$ cat config.mk
export PLATFORM = asap7
export DESIGN_NAME = get_seq_fsm
export DESIGN_NICKNAME = d
export VERILOG_FILES = /design/src/rtl/ctrl_types_pkg.sv /design/src/rtl/get_seq_fsm.sv
export SDC_FILE = /design/constraint.sdc
export NUM_CORES = 1
export LEC_CHECK = 0
export BUFFER_PORTS_ARGS = -buffer_cell BUFx3_ASAP7_75t_R
export CORE_MARGIN = 1
export CORE_UTILIZATION = 45
export CORNER = WC
export DETAILED_ROUTE_END_ITERATION = 7
export PLACE_DENSITY_LB_ADDON = 0.1
export SYNTH_ARGS = -nofsm -noshare
export SYNTH_HDL_FRONTEND = slang
export SYNTH_SLANG_ARGS = --single-unit
$ cat constraint.sdc
# times in ps, capacitances in fF
create_clock -name clk -period 837 [get_ports clk]
set_input_delay 83.7 -clock clk [delete_from_list [all_inputs] [get_ports clk]]
set_output_delay 83.7 -clock clk [all_outputs]
set_load 1 [all_outputs]
$ cat src/rtl/ctrl_types_pkg.sv
// ============================================================================
//  Module   : ctrl_types_pkg
//  Purpose  : Shared cache-controller types: GET sequencer states and result.
//  Revision : 1.0
// ============================================================================
`default_nettype none

package ctrl_types_pkg;

    typedef enum logic [2:0] {
        GET_ST_START  = 3'd0,
        GET_ST_LOOKUP = 3'd1,
        GET_ST_WAIT   = 3'd2,
        GET_ST_READ   = 3'd3,
        GET_ST_RDATA  = 3'd4,
        GET_ST_STREAM = 3'd5,
        GET_ST_DONE   = 3'd6
    } get_state_e;

    typedef struct packed {
        logic hit;
        logic err;
    } get_result_t;

    // Counter/index width for n items, never narrower than one bit.
    function automatic int clog2_min1(input int n);
        return (n > 1) ? $clog2(n) : 1;
    endfunction

endpackage

`default_nettype wire

$ cat src/rtl/get_seq_fsm.sv
// ============================================================================
//  Module   : get_seq_fsm
//  Purpose  : GET sequencer: key lookup, multi-word value read and streaming.
//             GET_SEQ_TIMEOUT_EN adds a lookup-response timeout.
//  Revision : 1.0
// ============================================================================
`default_nettype none

module get_seq_fsm
    import ctrl_types_pkg::*;
#(
    parameter  int KEY_W       = 32,
    parameter  int VAL_W       = 32,
    parameter  int NUM_ENTRIES = 16,
    parameter  int VALUE_WORDS = 4,
    parameter  int TIMEOUT_CYC = 64,
    localparam int IDX_W       = clog2_min1(NUM_ENTRIES),
    localparam int WCNT_W      = clog2_min1(VALUE_WORDS)
) (
    input  logic              clk,
    input  logic              rst_n,
    input  logic              en,
    input  logic              enter,
    input  logic [KEY_W-1:0]  key_i,
    output logic              lk_req_valid_o,
    output logic [KEY_W-1:0]  lk_key_o,
    input  logic              lk_req_ready_i,
    input  logic              lk_resp_valid_i,
    input  logic              lk_hit_i,
    input  logic [IDX_W-1:0]  lk_idx_i,
    output logic              rd_en_o,
    output logic [IDX_W-1:0]  rd_idx_o,
    output logic [WCNT_W-1:0] rd_word_o,
    input  logic [VAL_W-1:0]  rd_data_i,
    output logic              val_valid_o,
    output logic [VAL_W-1:0]  val_data_o,
    output logic              val_last_o,
    input  logic              val_ready_i,
    output logic              done_o,
    output logic              hit_o,
    output logic              err_o,
    output logic              busy_o
);

    localparam logic [WCNT_W-1:0] c_last_word = WCNT_W'(VALUE_WORDS - 1);

`ifdef GET_SEQ_TIMEOUT_EN
    localparam int                TCNT_W      = clog2_min1(TIMEOUT_CYC);
    localparam logic [TCNT_W-1:0] c_tcnt_last = TCNT_W'(TIMEOUT_CYC - 1);
    logic [TCNT_W-1:0] r_tcnt;
`endif

    get_state_e        r_state;
    logic [WCNT_W-1:0] r_wcnt;
    logic              r_lk_req_valid;
    logic [KEY_W-1:0]  r_lk_key;
    logic              r_rd_en;
    logic [IDX_W-1:0]  r_rd_idx;
    logic              r_val_valid;
    logic [VAL_W-1:0]  r_val_data;
    logic              r_val_last;
    logic              r_done;
    get_result_t       r_res;
    logic              r_busy;

    always_ff @(posedge clk) begin
        if (!rst_n) begin
            r_state        <= GET_ST_START;
            r_wcnt         <= '0;
            r_lk_req_valid <= 1'b0;
            r_lk_key       <= '0;
            r_rd_en        <= 1'b0;
            r_rd_idx       <= '0;
            r_val_valid    <= 1'b0;
            r_val_data     <= '0;
            r_val_last     <= 1'b0;
            r_done         <= 1'b0;
            r_res          <= '0;
            r_busy         <= 1'b0;
`ifdef GET_SEQ_TIMEOUT_EN
            r_tcnt         <= '0;
`endif
        end else if (enter) begin
            // Restart abandons whatever was in flight, independent of en.
            r_state        <= GET_ST_LOOKUP;
            r_lk_key       <= key_i;
            r_wcnt         <= '0;
            r_lk_req_valid <= 1'b1;
            r_rd_en        <= 1'b0;
            r_val_valid    <= 1'b0;
            r_val_last     <= 1'b0;
            r_done         <= 1'b0;
            r_res          <= '0;
            r_busy         <= 1'b1;
`ifdef GET_SEQ_TIMEOUT_EN
            r_tcnt         <= '0;
`endif
        end else if (en) begin
            r_rd_en <= 1'b0;
            r_done  <= 1'b0;
            r_res   <= '0;
            case (r_state)
                GET_ST_START: r_busy <= 1'b0;
                GET_ST_LOOKUP: begin
                    if (lk_req_ready_i) begin
                        r_lk_req_valid <= 1'b0;
                        r_state        <= GET_ST_WAIT;
`ifdef GET_SEQ_TIMEOUT_EN
                        r_tcnt         <= '0;
`endif
                    end
                end
                GET_ST_WAIT: begin
                    if (lk_resp_valid_i) begin
                        if (lk_hit_i) begin
                            r_rd_idx <= lk_idx_i;
                            r_rd_en  <= 1'b1;
                            r_state  <= GET_ST_READ;
                        end else begin
                            r_done   <= 1'b1;
                            r_state  <= GET_ST_DONE;
                        end
                    end
`ifdef GET_SEQ_TIMEOUT_EN
                    else if (r_tcnt == c_tcnt_last) begin
                        r_res.err <= 1'b1;
                        r_done    <= 1'b1;
                        r_state   <= GET_ST_DONE;
                    end else begin
                        r_tcnt    <= r_tcnt + TCNT_W'(1);
                    end
`endif
                end
                GET_ST_READ: r_state <= GET_ST_RDATA;
                GET_ST_RDATA: begin
                    // Memory data is valid only in the cycle after the strobe.
                    r_val_data  <= rd_data_i;
                    r_val_valid <= 1'b1;
                    r_val_last  <= (r_wcnt == c_last_word);
                    r_state     <= GET_ST_STREAM;
                end
                GET_ST_STREAM: begin
                    if (val_ready_i) begin
                        r_val_valid <= 1'b0;
                        r_val_last  <= 1'b0;
                        if (r_val_last) begin
                            r_done    <= 1'b1;
                            r_res.hit <= 1'b1;
                            r_state   <= GET_ST_DONE;
                        end else begin
                            r_wcnt    <= r_wcnt + WCNT_W'(1);
                            r_rd_en   <= 1'b1;
                            r_state   <= GET_ST_READ;
                        end
                    end
                end
                GET_ST_DONE: begin
                    r_busy  <= 1'b0;
                    r_state <= GET_ST_START;
                end
                default: begin
                    r_busy  <= 1'b0;
                    r_state <= GET_ST_START;
                end
            endcase
        end
    end

    assign lk_req_valid_o = r_lk_req_valid;
    assign lk_key_o       = r_lk_key;
    assign rd_en_o        = r_rd_en;
    assign rd_idx_o       = r_rd_idx;
    assign rd_word_o      = r_wcnt;
    assign val_valid_o    = r_val_valid;
    assign val_data_o     = r_val_data;
    assign val_last_o     = r_val_last;
    // A restart in the completion cycle suppresses the pulse.
    assign done_o         = r_done & ~enter;
    assign hit_o          = r_res.hit;
    assign busy_o         = r_busy;

`ifdef GET_SEQ_TIMEOUT_EN
    assign err_o = r_res.err;
`else
    logic w_unused_cfg;
    assign w_unused_cfg = r_res.err ^ (TIMEOUT_CYC != 0);
    assign err_o        = 1'b0;
`endif

endmodule

`default_nettype wire

; Word-level counts from Yosys, hierarchy flattened
; Cells that the tools add are included.
[op_classes]
n_addsub = 1
eq_ne = 14
n_mux = 29
bitwise_logic = 5
reduce_logical = 15
[ops]
columns = operator, n
row1 = 1-bit two-way mux, 19
row2 = 3-bit one-hot mux with 6 select lines, 1
row3 = 3-bit two-way mux, 5
row4 = 5-bit AND reduction, 3
row5 = 3-bit != test (second input constant), 3
row6 = 3-bit AND reduction, 3
row7 = 2-bit != test (second input constant), 4
row8 = 1-bit one-hot mux with 2 select lines, 4
row9 = 2-bit nonzero test, 4
row10 = 3-bit by 2-bit equality test with 1-bit output (second input constant), 2
row11 = 3-bit equality test (second input constant), 2
row12 = 5-bit OR reduction, 1
row13 = 1-bit NOT, 4
row14 = 4-bit AND reduction, 1
row15 = 3-bit by 1-bit equality test with 1-bit output (second input constant), 1
row16 = 3-bit zero test, 1
row17 = 2-bit by 1-bit adder with 2-bit output (second input constant), 1
row18 = 2-bit equality test (second input constant), 1
row19 = 2-bit by 1-bit != test with 1-bit output (second input constant), 1
row20 = 2-bit AND reduction, 1
row21 = 2-bit OR reduction, 1
row22 = 1-bit bitwise AND, 1
[totals]
reg_bits = 80
input_bits = 76
out_inout_bits = 78
elab_cells = 77

; Logic depth before layout (Yosys ltp)
; Gate-level depths: netlist (run 1).
[logic_depth]
ltp_word = 5
ltp_mapped = 9
depth_no_buf = 5

; Least setup slack after synthesis (run 1)
; OpenSTA, ideal clock, no wires.
[synth_path]
kind = reg-to-reg
startpoint = reg r_state[1]
endpoint = reg r_val_data[0] (netlist: val_data_o[0])
arrival_time_ps = 401.2
required_time_ps = 809.7
path_slack_ps = 408.5
path_stages_with_launch = 9
synth_period_minus_slack_ps = 428.5
path_cell_list = DFFHQNx1 -> INVx2 -> OR4x1 -> OR2x2 -> BUFx12f -> BUFx12f -> NAND2x1 -> OA211x2 -> BUFx3
[synth_between]
elab_chain_len = 2
[synth_lines]
columns = item, line_no
row1 = "start, declared", get_seq_fsm.sv:53  ; get_state_e r_state;
row2 = "start signal, assigned", get_seq_fsm.sv:68  ; r_state <= GET_ST_START;
row3 = "start signal, assigned", get_seq_fsm.sv:85  ; r_state <= GET_ST_LOOKUP;
row4 = "start signal, assigned", get_seq_fsm.sv:107  ; r_state <= GET_ST_WAIT;
row5 = 3-bit equality test, get_seq_fsm.sv:102  ; case (r_state)
row6 = 3-bit AND reduction (no line), n/a
row7 = "end signal, assigned", get_seq_fsm.sv:137  ; r_val_data <= rd_data_i;
row8 = "end, declared", get_seq_fsm.sv:60  ; logic [VAL_W-1:0] r_val_data;
; No other way between the ends.
; A chain may end at the register's enable or synchronous reset.

; Worst setup path in the final report (run 1)
[layout_path]
startpoint = reg r_state[1]
endpoint = reg r_val_data[16] (netlist: val_data_o[16])
; The elaborated chain is that of the path after synthesis.

==> results of run 1 <==
## state kept, by name, summed over array words and instances (netlist names)
register and flops:
busy_o 1, hit_o 1, lk_key_o 32, lk_req_valid_o 1, r_done 1, r_state 3, rd_en_o 1, rd_idx_o 4
rd_word_o 2, val_data_o 32, val_last_o 1, val_valid_o 1
## placed cells by master, fill, tap and decap left out, drive strengths merged
master  instances
AND2            5
AND3            5
AND4            2
AND5            1
AO21            7
AO221           2
AOI21           4
BUF           170
DFFHQN         80
INV            86
NAND2          73
NAND3           1
NOR2            1
OA21            5
OA211          71
OAI21           4
OR2             1
OR3             5
OR4             3
TIELO           1
XNOR2           1
## per-stage QoR
stage               hold WS (ps)  instance area, um^2  setup slack (ps)
finish                     34.29                64.20             255.8
global route               27.62                64.20             227.8
CTS                        32.31                64.20             254.1
detailed placement         99.00                62.46             260.0
global placement           98.39                62.46             270.5
floorplan                  95.77                55.04             408.5
## report_power, final
| group | switching (mW) | internal [mW] |
|---|---|---|
| clock network | 0.0295 | 0.0271 |
| logic | 0.00895 | 0.0143 |
| registers | 0.00228 | 0.0919 |
| total | 0.0407 | 0.133 |
## routing by layer
metal	share of wire	vias up
M1	-	1511
M2	0.37	1841
M3	0.43	236
M4	0.11	99
M5	0.082	0
M6	0	0
M7	0	-
## final timing paths
path                                          startpoint                     endpoint  slack (ps)  cells past startpoint
worst min-delay path                       rd_data_i[15]  val_data_o[15]$_SDFFE_PN0P_          34                      2
worst max-delay path             r_state[1]$_SDFFE_PP0P_  val_data_o[16]$_SDFFE_PN0P_         256                      6
worst max register to register   r_state[1]$_SDFFE_PP0P_  val_data_o[16]$_SDFFE_PN0P_         256                      6
worst min register to register  val_valid_o$_SDFFE_PP0P_     val_valid_o$_SDFFE_PP0P_          99                      3
## cell type report
cell class                 count  share of cell area
tie                            1           0.0006814
sequential                    80              0.3634
clock inverter                 1            0.001136
inverter                      85             0.05905
multi-input combinational    191              0.3030
tap                           80             0.03634
timing repair buffer         155              0.2105
clock buffer                  15             0.02589
## logic make-up after synthesis
group,synth area share
other cells,0.0007947
compound gates,0.1931
simple gates,0.1574
buf+inv,0.2220
flops,0.4238
xor+xnor,0.002914
==> metrics.txt, run 1 <==
worst stage delay on the critical path 123 ps; WL M4 116 um; GRT M4 Usage 0.03310; RSZ-0062 raised after global routing no; drc violations 0; RePlAce Congestion 0.5162; Setup-failing EPs final 0; largest net degree at the start of global routing 51; VDD IR max 1260 uV; wire per inst 1.717 um; CTS tree done; Worst EP required 908 ps; CTS buffer count 9; ys flop type DFFHQNx1; Worst path top cell family by delay simple AND/OR/NAND/NOR gates; Mapped Area 55.04 um^2; Finished Core Util 0.5396; post-route ant nets 0; WP data arrival 652 ps; Clock Tree Buf Depth 2; post-DP HPWL 791.2 um; cells after synthesis 452; CTS Hold Bufs 0; I/O Pins 154; Post-CTS Setup Bufs 0; top cell type's share of synthesized area 0.4238; Peak Freq 1720 MHz; library cells used by synthesis 25; Final Hold Vio Count 0; Post-Syn Nets 528; type of origin of the critical path flip-flop; register area 23.33 um^2; Pwr Total 0.1749 mW; n_diodes 0; grt M2 use 0.1663; DR vias/cell 6.064; total vias in the final route 3,687; final net count 599; Synth area leaders DFFHQNx1 42%, OA211x2 15%, NAND2x1 12%, BUFx2 7.3%, INVx1 6.4%; CP max stage cell BUFx2; YS warnings 1; synth cell count leaders 81 x INVx1, 80 x DFFHQNx1, 73 x NAND2x1; clock slew seen by the registers of the worst setup and hold paths 38 ps; clk sinks 80; I/O Buffers 152; DR WL M3 454 um; final wirelength 1044 um; CP Cell Sequence INVx2 -> OR4x1 -> OR2x2 -> BUFx2 -> NAND2x1 -> OA211x2; sequential area share after synthesis 0.4238; Async SR Flop Fraction 0; gr ovfl total 0; Synth area leader DFFHQNx1; Max-slew headroom 0.3172; Tmin final 581.2 ps; M3 usage 0.1343; Crit. End Element flip-flop; total of max-cap violations 0; final non-filler cell total 608; CTS root buf BUFx4; first-pass GRT wire length 1661 um; number of global-route vias before repair 3,699; worst hold path class in -> reg; Max FO, Critical Path 35; Total Routing Usage GR 0.07657; Synth Register Bits 80; insertion delay to the later sink of the worst-skew pair 91 ps; initial DRC count 79; PD cells 2724 nW/um^2; Multi-input gate area 19.45 um^2; post-CTS sizing 0; Clock Skews 5.220 ps; Max Slew Vio Count 0; P_leak 915.5 nW; Inst Count DP 592; height of the die 13.06 um; share of cells above drive strength 1 0.4886; grt peak-use layer M2; H-Tree Depth 3; initial core utilization 0.4626; fin crit share 0.6944; core area 119.0 um^2; fillers 693; Area growth syn-to-layout 16.64%; die area 170.5 um^2; Die Wd 13.06 um; CP bufs+invs 2; status complete, no violations; Slew @ Worst Pin 218.5 ps; most common cell in the netlist INVx1; Syn Area/Cell 0.1218 um^2; setup_tns 0 ps; # rows 40; first drt pass iteration count 4; WS Path Type reg -> reg; WL M2 387 um
No activity file was read; power rests on OpenSTA's default activity.
==> run 2: changes to the inputs <==
clock period = 560 ps   (was 837 ps; I/O delays follow)
==> metrics.txt, run 2 (same netlist as run 1, synthesis figures left out) <==
Tmin final 464.7 ps; type of origin of the critical path flip-flop; VDD IR max 2003 uV; CTS Hold Bufs 0; status complete, no violations; share of cells above drive strength 1 0.5255; DP Worst Slack 108.0 ps; Setup-failing EPs final 0; initial DRC count 51; height of the die 13.06 um; CP Cell Sequence INVx2 -> OR4x1 -> OR2x2 -> BUFx6f -> NAND2x1 -> OA211x2; Layout Cell Area excl Fill 67.37 um^2; n_diodes 0; WP data arrival 536 ps; setup slack, reg-to-reg 95 ps; Total Routing Usage GR 0.07521; first-pass GRT wire length 1630 um; Finished Core Util 0.5663; Max FO, Critical Path 64; Slew @ Worst Pin 221.5 ps; I/O Buffers 152; RSZ-0062 raised after global routing no; insertion delay to the later sink of the worst-skew pair 92 ps; final wirelength 1063 um; Die Wd 13.06 um; WS Path Type reg -> reg; Max-slew headroom 0.3079; drc violations 0; worst stage delay on the critical path 116 ps; wire per inst 1.638 um; final non-filler cell total 649; I/O Pins 154; die area 170.5 um^2; Pwr Total 0.2667 mW; post-DP HPWL 767.2 um; Clock Tree Buf Depth 2; fin crit share 0.8298; Post-CTS Setup Bufs 0; Inst Count DP 591; post-CTS sizing 0; CTS buffer count 9; H-Tree Depth 3; DP Area 62.53 um^2; CTS root buf BUFx4; DR vias/cell 5.989; worst hold path class in -> reg; Crit. End Element flip-flop; # rows 40; CTS tree done; clk sinks 80; Max Slew Vio Count 0; total of max-cap violations 0; CP max stage cell DFFHQNx1; clock slew seen by the registers of the worst setup and hold paths 35 ps; RePlAce Congestion 0.5147; P_leak 960.6 nW; setup_tns 0 ps; Area growth syn-to-layout 22.41%; first drt pass iteration count 3; Final Hold Vio Count 0; total vias in the final route 3,887; most frequent cells in the layout 152 x BUFx3, 81 x INVx1, 80 x DFFHQNx1; commonest non-fill, non-tap cell in the layout BUFx3; largest net degree at the start of global routing 74; number of global-route vias before repair 3,577; hold_ws 8.490 ps; Peak Freq 2152 MHz; initial core utilization 0.4626; gr ovfl total 0; post-route ant nets 0; core area 119.0 um^2; final net count 640; Worst EP required 631 ps; Clock Skews 5.281 ps; worst setup margin 95.29 ps; PD cells 3959 nW/um^2
-- run 2: cell types whose count changed in the layout (fill, tap and decap cells not counted), sizes merged --
cell | previous run | this run
BUF | 170 | 211
-- run 2: report_power, final --
group	switching, mW	internal [mW]	total (mW)
Clock	0.0435	0.0426	0.0862
Sequential	0.00339	0.137	0.141
Combinational	0.0146	0.0243	0.0396
Total	0.0615	0.204	0.267
-- run 2: final timing paths --
path / start / end / cells past startpoint
max reg2reg: r_state[1]$_SDFFE_PP0P_ / val_data_o[4]$_SDFFE_PN0P_ / 6
max: r_state[1]$_SDFFE_PP0P_ / val_data_o[4]$_SDFFE_PN0P_ / 6
min reg2reg: val_valid_o$_SDFFE_PP0P_ / val_valid_o$_SDFFE_PP0P_ / 3
min: rd_data_i[14] / val_data_o[14]$_SDFFE_PN0P_ / 2
-- run 2: layout make-up --
type	instances	area [um^2]
Inverter	85	3.791
Tie cell	1	0.04374
Timing Repair Buffer	196	16.65
Clock inverter	1	0.07290
Clock buffer	15	1.706
Sequential cell	80	23.33
Multi-Input combinational cell	191	19.45
Tap cell	80	2.333
Fill cell	664	51.60
-- run 2: routing by layer --
layer  vias to the layer above  GRT usage  routed length, um
M3                         241     0.1272                469
M4                         103    0.03833                121
M7                           -          0                  0
M2                        1950     0.1591                385
M1                        1593          -                  -
M5                           0    0.05139                 87
M6                           0          0                  0
-- run 2: critical path: cells and delay by family, from the launching register on --
family	cells	cell delay (ps)
compound gates	1	45
flops	1	116
simple gates	3	159
buf+inv	2	104
